`config.mk`:
```
export PLATFORM = asap7
export DESIGN_NAME = img_frame_loader_flat
export DESIGN_NICKNAME = d
export VERILOG_FILES = /design/src/rtl/traffic_pkg.sv /design/src/rtl/img_frame_loader_if.sv /design/src/rtl/popcount8.sv /design/src/rtl/img_frame_loader.sv /design/src/flat_wrapper.sv
export SDC_FILE = /design/constraint.sdc
export NUM_CORES = 2
export LEC_CHECK = 0
export BUFFER_PORTS_ARGS = -buffer_cell BUFx2_ASAP7_75t_R
export CAP_MARGIN = 20
export CELL_PAD_IN_SITES_DETAIL_PLACEMENT = 0
export CELL_PAD_IN_SITES_GLOBAL_PLACEMENT = 1
export CORE_MARGIN = 1.2
export CORE_UTILIZATION = 35
export CORNER = TC
export CTS_BUF_LIST = BUFx16f_ASAP7_75t_R
export CTS_CLUSTER_DIAMETER = 10
export DETAILED_ROUTE_END_ITERATION = 10
export PLACE_DENSITY_LB_ADDON = 0.1
export SLEW_MARGIN = 20
export SYNTH_ARGS = -nofsm -noshare
export SYNTH_HDL_FRONTEND = slang
export SYNTH_SLANG_ARGS = --single-unit
```
`constraint.sdc`:
```
# times in ps, capacitances in fF
create_clock -name clk -period 320 [get_ports clk]
set_input_delay 32 -clock clk [delete_from_list [all_inputs] [get_ports clk]]
set_output_delay 32 -clock clk [all_outputs]
set_load 10 [all_outputs]
```
`src/rtl/traffic_pkg.sv`:
```
// traffic_pkg: shared frame geometry constants and loader state encoding
package traffic_pkg;
    localparam int FRAME_BITS  = 1024;
    localparam int FRAME_BYTES = 128;
    localparam int IDX_W       = 7;
    localparam int PIX_W       = 11;
    typedef enum logic [1:0] {FILL, DROP, PEND} loader_state_t;
endpackage

```
`src/rtl/img_frame_loader_if.sv`:
```
// img_frame_loader_if: byte-stream input and frame output handshakes of the image loader
interface img_frame_loader_if #(
    parameter int DATA_W     = 8,
    parameter int FRAME_BITS = 1024
);
    logic [DATA_W-1:0]     s_data;
    logic                  s_valid;
    logic                  s_last;
    logic                  s_ready;
    logic [FRAME_BITS-1:0] img_data;
    logic                  out_valid;
    logic                  out_ready;
    logic                  frame_err;
    logic [7:0]            frame_cnt;
    logic [10:0]           pix_count;
    modport master (
        output s_data, s_valid, s_last, out_ready,
        input  s_ready, img_data, out_valid, frame_err, frame_cnt, pix_count
    );
    modport slave (
        input  s_data, s_valid, s_last, out_ready,
        output s_ready, img_data, out_valid, frame_err, frame_cnt, pix_count
    );
endinterface

```
`src/rtl/popcount8.sv`:
```
// popcount8: number of set bits in a byte
module popcount8 (
    input  logic [7:0] din,
    output logic [3:0] cnt
);
    // sum the individual bits
    always_comb begin
        cnt = '0;
        for (int i = 0; i < 8; i++) cnt = cnt + {3'd0, din[i]};
    end
endmodule

```
`src/rtl/img_frame_loader.sv`:
```
// img_frame_loader: assembles 128 bytes into a held 1024-bit frame; IMG_LOADER_PIXCOUNT_EN adds a set-pixel count
module img_frame_loader
    import traffic_pkg::loader_state_t, traffic_pkg::FILL, traffic_pkg::DROP, traffic_pkg::PEND,
           traffic_pkg::IDX_W, traffic_pkg::PIX_W, traffic_pkg::FRAME_BYTES;
#(
    parameter int DATA_W     = 8,
    parameter int FRAME_BITS = 1024
) (
    input  logic clk,
    input  logic rst_n,
    img_frame_loader_if.slave bus
);
    loader_state_t         state_q, state_d;
    logic [IDX_W-1:0]      idx_q, idx_d;
    logic [FRAME_BITS-1:0] fill_q, fill_d, img_q, img_d;
    logic [7:0]            cnt_q, cnt_d;
    logic                  ov_q, ov_d, s_ready_q, s_ready_d, err_q, err_d;
    logic                  take, last_byte, load;

    assign take      = bus.s_valid & s_ready_q;
    assign last_byte = idx_q == IDX_W'(FRAME_BYTES - 1);
    assign load      = state_q == PEND & (~ov_q | bus.out_ready);

    // byte assembly: bytes shift in from the bottom so byte 0 ends up in the top bits
    always_comb begin
        state_d = state_q;
        idx_d   = idx_q;
        fill_d  = fill_q;
        err_d   = 1'b0;
        if (state_q == FILL && take) begin
            fill_d  = {fill_q[FRAME_BITS-DATA_W-1:0], bus.s_data};
            idx_d   = bus.s_last ? '0 : idx_q + IDX_W'(1);
            err_d   = bus.s_last ^ last_byte;
            state_d = last_byte ? (bus.s_last ? PEND : DROP) : FILL;
        end else if (state_q == DROP && take && bus.s_last) begin
            state_d = FILL;
            idx_d   = '0;
        end else if (load) begin
            state_d = FILL;
            idx_d   = '0;
        end
        s_ready_d = state_d != PEND;
        img_d     = load ? fill_q : img_q;
        ov_d      = load | (ov_q & ~bus.out_ready);
        cnt_d     = cnt_q + {7'd0, load};
    end

    // state and output registers
    always_ff @(posedge clk) begin
        if (!rst_n) begin
            state_q   <= FILL;
            idx_q     <= '0;
            fill_q    <= '0;
            img_q     <= '0;
            cnt_q     <= '0;
            ov_q      <= 1'b0;
            s_ready_q <= 1'b0;
            err_q     <= 1'b0;
        end else begin
            state_q   <= state_d;
            idx_q     <= idx_d;
            fill_q    <= fill_d;
            img_q     <= img_d;
            cnt_q     <= cnt_d;
            ov_q      <= ov_d;
            s_ready_q <= s_ready_d;
            err_q     <= err_d;
        end
    end

    assign bus.s_ready   = s_ready_q;
    assign bus.img_data  = img_q;
    assign bus.out_valid = ov_q;
    assign bus.frame_err = err_q;
    assign bus.frame_cnt = cnt_q;

`ifdef IMG_LOADER_PIXCOUNT_EN
    logic [3:0]       pc;
    logic [PIX_W-1:0] acc_q, acc_d, pix_q, pix_d;

    popcount8 u_popcount8 (.din(bus.s_data), .cnt(pc));

    // running set-pixel count: restarts on a frame's first byte, clears on a malformed frame
    always_comb begin
        acc_d = acc_q;
        if (state_q == FILL && take)
            acc_d = err_d ? '0 : (idx_q == '0 ? PIX_W'(pc) : acc_q + PIX_W'(pc));
        pix_d = load ? acc_q : pix_q;
    end

    // count registers, published alongside the frame
    always_ff @(posedge clk) begin
        if (!rst_n) begin
            acc_q <= '0;
            pix_q <= '0;
        end else begin
            acc_q <= acc_d;
            pix_q <= pix_d;
        end
    end

    assign bus.pix_count = pix_q;
`else
    assign bus.pix_count = '0;
`endif
endmodule

```
`src/flat_wrapper.sv`:
```
// flat-port wrapper written by rule: the top's interface ports become plain ports
module img_frame_loader_flat import traffic_pkg::loader_state_t, traffic_pkg::FILL, traffic_pkg::DROP, traffic_pkg::PEND,
           traffic_pkg::IDX_W, traffic_pkg::PIX_W, traffic_pkg::FRAME_BYTES;
#(
    parameter int DATA_W     = 8,
    parameter int FRAME_BITS = 1024
)
  (clk, rst_n, bus_s_data, bus_s_valid, bus_s_last, bus_out_ready, bus_s_ready, bus_img_data, bus_out_valid, bus_frame_err, bus_frame_cnt, bus_pix_count);
  img_frame_loader_if #(.DATA_W(DATA_W), .FRAME_BITS(FRAME_BITS)) bus_i ();
  input  logic clk;
  input  logic rst_n;
  input wire logic [$bits(bus_i.s_data)-1:0] bus_s_data;
  input wire logic [$bits(bus_i.s_valid)-1:0] bus_s_valid;
  input wire logic [$bits(bus_i.s_last)-1:0] bus_s_last;
  input wire logic [$bits(bus_i.out_ready)-1:0] bus_out_ready;
  output wire logic [$bits(bus_i.s_ready)-1:0] bus_s_ready;
  output wire logic [$bits(bus_i.img_data)-1:0] bus_img_data;
  output wire logic [$bits(bus_i.out_valid)-1:0] bus_out_valid;
  output wire logic [$bits(bus_i.frame_err)-1:0] bus_frame_err;
  output wire logic [$bits(bus_i.frame_cnt)-1:0] bus_frame_cnt;
  output wire logic [$bits(bus_i.pix_count)-1:0] bus_pix_count;
  assign bus_i.s_data = bus_s_data;
  assign bus_i.s_valid = bus_s_valid;
  assign bus_i.s_last = bus_s_last;
  assign bus_i.out_ready = bus_out_ready;
  assign bus_s_ready = bus_i.s_ready;
  assign bus_img_data = bus_i.img_data;
  assign bus_out_valid = bus_i.out_valid;
  assign bus_frame_err = bus_i.frame_err;
  assign bus_frame_cnt = bus_i.frame_cnt;
  assign bus_pix_count = bus_i.pix_count;
  img_frame_loader #(.DATA_W(DATA_W), .FRAME_BITS(FRAME_BITS)) u_core (.clk(clk), .rst_n(rst_n), .bus(bus_i));
endmodule
```
# Word-level counts from Yosys, hierarchy flattened

Index checks and enable logic that the tools add are counted.

Flip-flop bits (word level): 2068
Input port bits: 13
Output and inout bits: 1046
Word-level logic and storage cells: 37

$add $sub $neg: 2
Equality and inequality tests: 4
Muxes and demuxes: 9
Bitwise operators: 8
Reduce and logical (&&, ||, !) cells: 6

Operators by type and width:

| operator            | number |
|---|---|
| $mux 7              | 4 |
| $mux 2              | 5 |
| $add 8x1->8         | 1 |
| $add 7x1->7 const B | 1 |
| $eq 7x7->1 const B  | 1 |
| $and 1x1->1         | 3 |
| $logic_and 1x1->1   | 3 |
| $reduce_bool 3->1   | 1 |
| $eq 2x1->1 const B  | 1 |
| $eq 2x2->1 const B  | 1 |
| $logic_not 2->1     | 1 |
| $ne 2x2->1 const B  | 1 |
| $not 1->1           | 2 |
| $or 1x1->1          | 2 |
| $reduce_and 2->1    | 1 |
| $xor 1x1->1         | 1 |

# Depth between registers and ports, before layout

Word-level depth: 7
Gate-level depth with buffers: 8
Depth with buffers taken out: 4

# Worst setup path after synthesis

OpenSTA, ideal clock, no wires.

Path kind: register to register
Start point: register u_core.s_ready_q (netlist: u_core.bus.s_ready)
End point: register u_core.fill_q[1000]
Setup time: 20.1 ps
Arrival: 262.9 ps
Required time: 299.9 ps
Slack: 37.0 ps
Stages on the path, launching flop included: 7
Path buffers: 3
Period minus slack after synthesis: 283.0 ps
Path through: DFFHQNx1 INVx2 AND4x1 BUFx3 BUFx2 BUFx2 OA211x2

Cells in the longest elaborated chain, start to end: 2

RTL lines:

| element                | RTL line               | text |
|---|---|---|
| from (decl)            | img_frame_loader.sv:17 | `logic ov_q, ov_d, s_ready_q, s_ready_d, err_q, err_d;` |
| from (signal assigned) | img_frame_loader.sv:66 | `s_ready_q <= s_ready_d;` |
| $and 1x1->1            | img_frame_loader.sv:20 | `assign take = bus.s_valid & s_ready_q;` |
| $logic_and 1x1->1      | img_frame_loader.sv:30 | `if (state_q == FILL && take) begin` |
| to (signal assigned)   | img_frame_loader.sv:62 | `fill_q <= fill_d;` |
| to (decl)              | img_frame_loader.sv:15 | `logic [FRAME_BITS-1:0] fill_q, fill_d, img_q, img_d;` |

No other way between the ends.
A chain may end at the register's enable or synchronous reset.

# Worst setup path in the final report

Start point: register u_core.state_q[1]
End point: register u_core.img_q[11] (netlist: u_core.bus.img_data[11])

Cells in the longest elaborated chain, start to end: 2

RTL lines:

| element                | RTL line               | text |
|---|---|---|
| from (decl)            | img_frame_loader.sv:13 | `loader_state_t state_q, state_d;` |
| from (signal assigned) | img_frame_loader.sv:60 | `state_q <= state_d;` |
| $eq 2x2->1             | img_frame_loader.sv:22 | `assign load = state_q == PEND & (~ov_q \| bus.out_ready);` |
| $and 1x1->1            | img_frame_loader.sv:22 |  |
| to (signal assigned)   | img_frame_loader.sv:63 | `img_q <= img_d;` |
| to (decl)              | img_frame_loader.sv:15 |  |

No other way between the ends.

==> insert_results.sql <==
INSERT INTO impl_metrics (metric_group, metric, value, unit) VALUES
('route', 'route.detailed.wl_per_inst', '3.04', 'um'),
('layout', 'final_nets', '9431', ''),
('worst_setup_path', 'rrSetupSlack', '-13', 'ps'),
('route', 'detail_route_antenna_nets', '0', ''),
('clocking', 'cts_tree', 'done', ''),
('sta', 'grt_setup_unrepaired', 'true', ''),
('die', 'fp.dieW', '59.8', 'um'),
('worst_setup_path', 'setup.worst_path.start', 'u_core.state_q[1]', ''),
('worst_setup_path', 'cp_data_arrival_time', '425', 'ps'),
('global_route', 'number_of_global_route_vias_before_repair', '66137', ''),
('placed_design', 'gp_routability_congestion', '0.555', ''),
('clocking', 'clk_path_buf_depth', '4', ''),
('die', 'placementRows', '212', ''),
('clocking', 'htreeDepth', '4', ''),
('layout', 'n_fill_cell', '16078', ''),
('worst_setup_path', 'regToRegStartpoint', 'u_core.state_q[1]', ''),
('die', 'design.portCount', '1059', ''),
('run', 'maxCapViolCount', '0', ''),
('pwr', 'total_power', '15.4', 'mW'),
('route', 'vias_per_cell', '7.47', ''),
('worst_setup_path', 'worstSetupStartpointType', 'register', ''),
('pwr', 'power.ir.vdd_worst', '5.51', 'mV'),
('synthesis', 'postSynthAreaPerCell', '0.136', 'um^2'),
('route', 'vias', '75798', ''),
('synthesis', 'synth_top_cells_by_area', 'DFFHQNx1, OA211x2, NAND2x1', ''),
('sta', 'post-route-period-util', '104', '%'),
('route', 'routed_wirelength', '30800', 'um'),
('route', 'drcViolationCount', '0', ''),
('clocking', 'clock-sinks', '2068', ''),
('sta', 'hold_ws', '32.0', 'ps'),
('layout', 'final_layout_size_suffix_gt1_share', '39.5', '%'),
('clocking', 'cts_root_buf', 'BUFx16f', ''),
('placed_design', 'post_dp_cell_area', '0.00123', 'mm^2'),
('clocking', 'clk_transition_reported_paths', '15', 'ps'),
('route', 'drt-initial-drc-count', '2298', ''),
('sta', 'least_setup_slack_across_all_paths_after_layout', '-13.3', 'ps'),
('synthesis', 'synth.largest_area_cell', 'DFFHQNx1', ''),
('synthesis', 'ys.warnings.count', '1', ''),
('synthesis', 'ys_types', '27', ''),
('layout', 'final_common_cell', 'DFFHQNx1', ''),
('synthesis', 'synthDominantCellAreaShare', '52.2', '%'),
('layout', 'diodes_inserted', '0', ''),
('clocking', 'total_cts_buffers', '138', ''),
('global_route', 'grt_start_max_net_pins', '104', ''),
('die', 'effective_utilization_at_floorplan', '35.2', '%'),
('pwr', 'cellLeakagePower', '1340', 'nW'),
('worst_setup_path', 'type_of_destination_of_the_critical_path', 'register', ''),
('layout', 'mostFrequentLayoutCells', 'DFFHQNx1, OA211x2, NAND2x1', ''),
('min_path', 'worstHoldPathType', 'in2reg', ''),
('global_route', 'grt_first_pass_wirelength', '43000', 'um'),
('sta', 'drv_slew', '0', ''),
('die', 'die-height', '59.8', 'um'),
('sta', 'max_slew.worst_pin.slew', '247', 'ps'),
('layout', 'areaGrowthSynthToFinish', '13.0', '%'),
('route', 'drt_pass1_iterations', '5', ''),
('sta', 'finalSetupViolCount', '49', ''),
('worst_setup_path', 'r2r_cells', '7', ''),
('worst_setup_path', 'crit_required', '411', 'ps'),
('sta', 'fin_skew', '11.9', 'ps'),
('status', 'status', 'finished, violations left', ''),
('placed_design', 'port_buffer_count', '1047', ''),
('status', 'violated_checks', 'setup timing', ''),
('worst_setup_path', 'worstSetupEndpoint', 'u_core.bus.img_data[11]', ''),
('worst_setup_path', 'critical_path_class', 'reg2reg', ''),
('placed_design', 'dpl.hpwl', '22200', 'um'),
('synthesis', 'netlist_instances', '8510', ''),
('clocking', 'clkLatencyLatePin', '112', 'ps'),
('worst_setup_path', 'worst_r2r_endpoint', 'u_core.bus.img_data[11]', ''),
('placed_design', 'placement.setup.worst_slack', '-0.848', 'ps'),
('global_route', 'grt.overflow.total', '0', ''),
('sta', 'hold_violations', '0', ''),
('synthesis', 'postSynthRegisterBits', '2068', ''),
('sta', 'slew-limit-headroom', '22.8', '%'),
('pwr', 'p_per_area', '11800', 'mW/mm^2'),
('die', 'core_area', '0.00328', 'mm^2'),
('synthesis', 'mapped_cell_area', '0.00115', 'mm^2'),
('sta', 'finalWorstPathRequiredPeriod', '333', 'ps'),
('layout', 'layout.cell_area.non_filler', '0.00130', 'mm^2'),
('die', 'die_area', '0.00358', 'mm^2'),
('sta', 'timing.fmax', '3000', 'MHz'),
('global_route', 'grt_util_all_layers', '9.71', '%'),
('synthesis', 'synth-seq-area-share', '52.2', '%'),
('worst_setup_path', 'critPathMaxFanout', '60', '');
==> worst min path at each step <==
stage | slack (ps) | from | cells past startpoint | to
6_report | 32 | rst_n | 5 | u_core.bus.frame_cnt[5]
4_1_cts | 2 | rst_n | 5 | u_core.bus.frame_cnt[5]
5_1_grt | 21 | rst_n | 4 | u_core.idx_q[3]
3_3_place_gp | 54 | u_core.idx_q[6] | 1 | u_core.idx_q[6]
2_1_floorplan | 51 | bus_s_data[0] | 1 | u_core.fill_q[0]
3_5_place_dp | 55 | u_core.idx_q[6] | 1 | u_core.idx_q[6]
==> Yosys cell counts (all sizes together) <==
library cell and instances:
AND2 2, AND3 5, AND4 3, AND5 2, AO21 2, AOI21 3
BUF 701, DFFHQN 2068, INV 1572, NAND2 2053, NOR2 2, NOR3 1
OA211 2052, OA33 3, OAI21 11, OR2 6, OR3 8, OR4 7
OR5 5, TIELO 1, XNOR2 2, XOR2 1
==> area by class of cell <==
cell class,count,area (um^2),area share [%]
clock buffers,149,47.8,3.66
clock inverters,80,7.79,0.597
inverters,1572,68.8,5.28
multi-input cells,4168,427,32.8
flip-flops and latches,2068,603,46.2
well taps,638,18.6,1.43
tie cells,11,0.481,0.0369
repair buffers,1459,131,10.0
==> stage by stage <==
step / utilization (%) / setup TNS, ps / std cells
after floorplan: - / 0 / 8520
after CTS: 39.3 / -0.591 / 10086
after detailed placement: 37.5 / -3.23 / 9800
after global routing: 39.7 / -1701 / 10145
after global placement: 37.5 / 0 / 9800
final: 39.7 / -178 / 10145
==> kinds of logic (layout without fill, tap and decap cells) <==
| family | count (synthesis) | in the layout | synth area share [%] |
|---|---|---|---|
| AO/OA/AOI/OAI | 2071 | 2071 | 20.9 |
| XOR/XNOR | 3 | 3 | 0.0417 |
| buffers and inverters | 2273 | 3260 | 10.9 |
| flip-flops | 2068 | 2068 | 52.2 |
| other | 1 | 11 | 0.00379 |
| AND/OR/NAND/NOR | 2094 | 2094 | 15.9 |
==> repair_timing <==
action	CTS	global route
hold endpoints to repair	32	0
cloned	0	19
pin swaps	2	14
resized for setup	2	121
endpoints found under the setup margin	48	511
hold buffers	54	0
setup buffers	3	40
==> state kept, by name, summed over array words and instances, names as in the netlist <==
signal                flops
u_core.bus.frame_cnt      8
u_core.bus.frame_err      1
u_core.bus.img_data    1024
u_core.bus.out_valid      1
u_core.bus.s_ready        1
u_core.fill_q          1024
u_core.idx_q              7
u_core.state_q            2
==> metal layers <==
layer | vias to the layer above | global-route usage (%) | share of wire, % | wire length [um]
M7 | - | 0 | 0 | 0
M6 | 0 | 0 | 0 | 0
M5 | 2 | 2.14 | 3.6 | 1120
M4 | 800 | 3.32 | 8.7 | 2680
M3 | 3474 | 18.4 | 45 | 13800
M2 | 42187 | 23.8 | 43 | 13200
M1 | 29335 | - | - | -
==> worst max-delay path, cell delays in order, from the launching register on <==
cell      delay, ps
DFFHQNx1         58
INVx2            19
OA211x2          54
BUFx3            27
BUFx6f           23
BUFx10           38
NAND2x1          27
OA211x2          30
==> report_power, final <==
group / leakage (nW) / switching [mW] / internal (mW) / total, mW
Combinational: 796 / 0.479 / 0.440 / 0.920
Clock: 83.0 / 2.95 / 3.31 / 6.26
Sequential: 458 / 0.266 / 7.99 / 8.25
No activity file was read; power rests on OpenSTA's default activity.
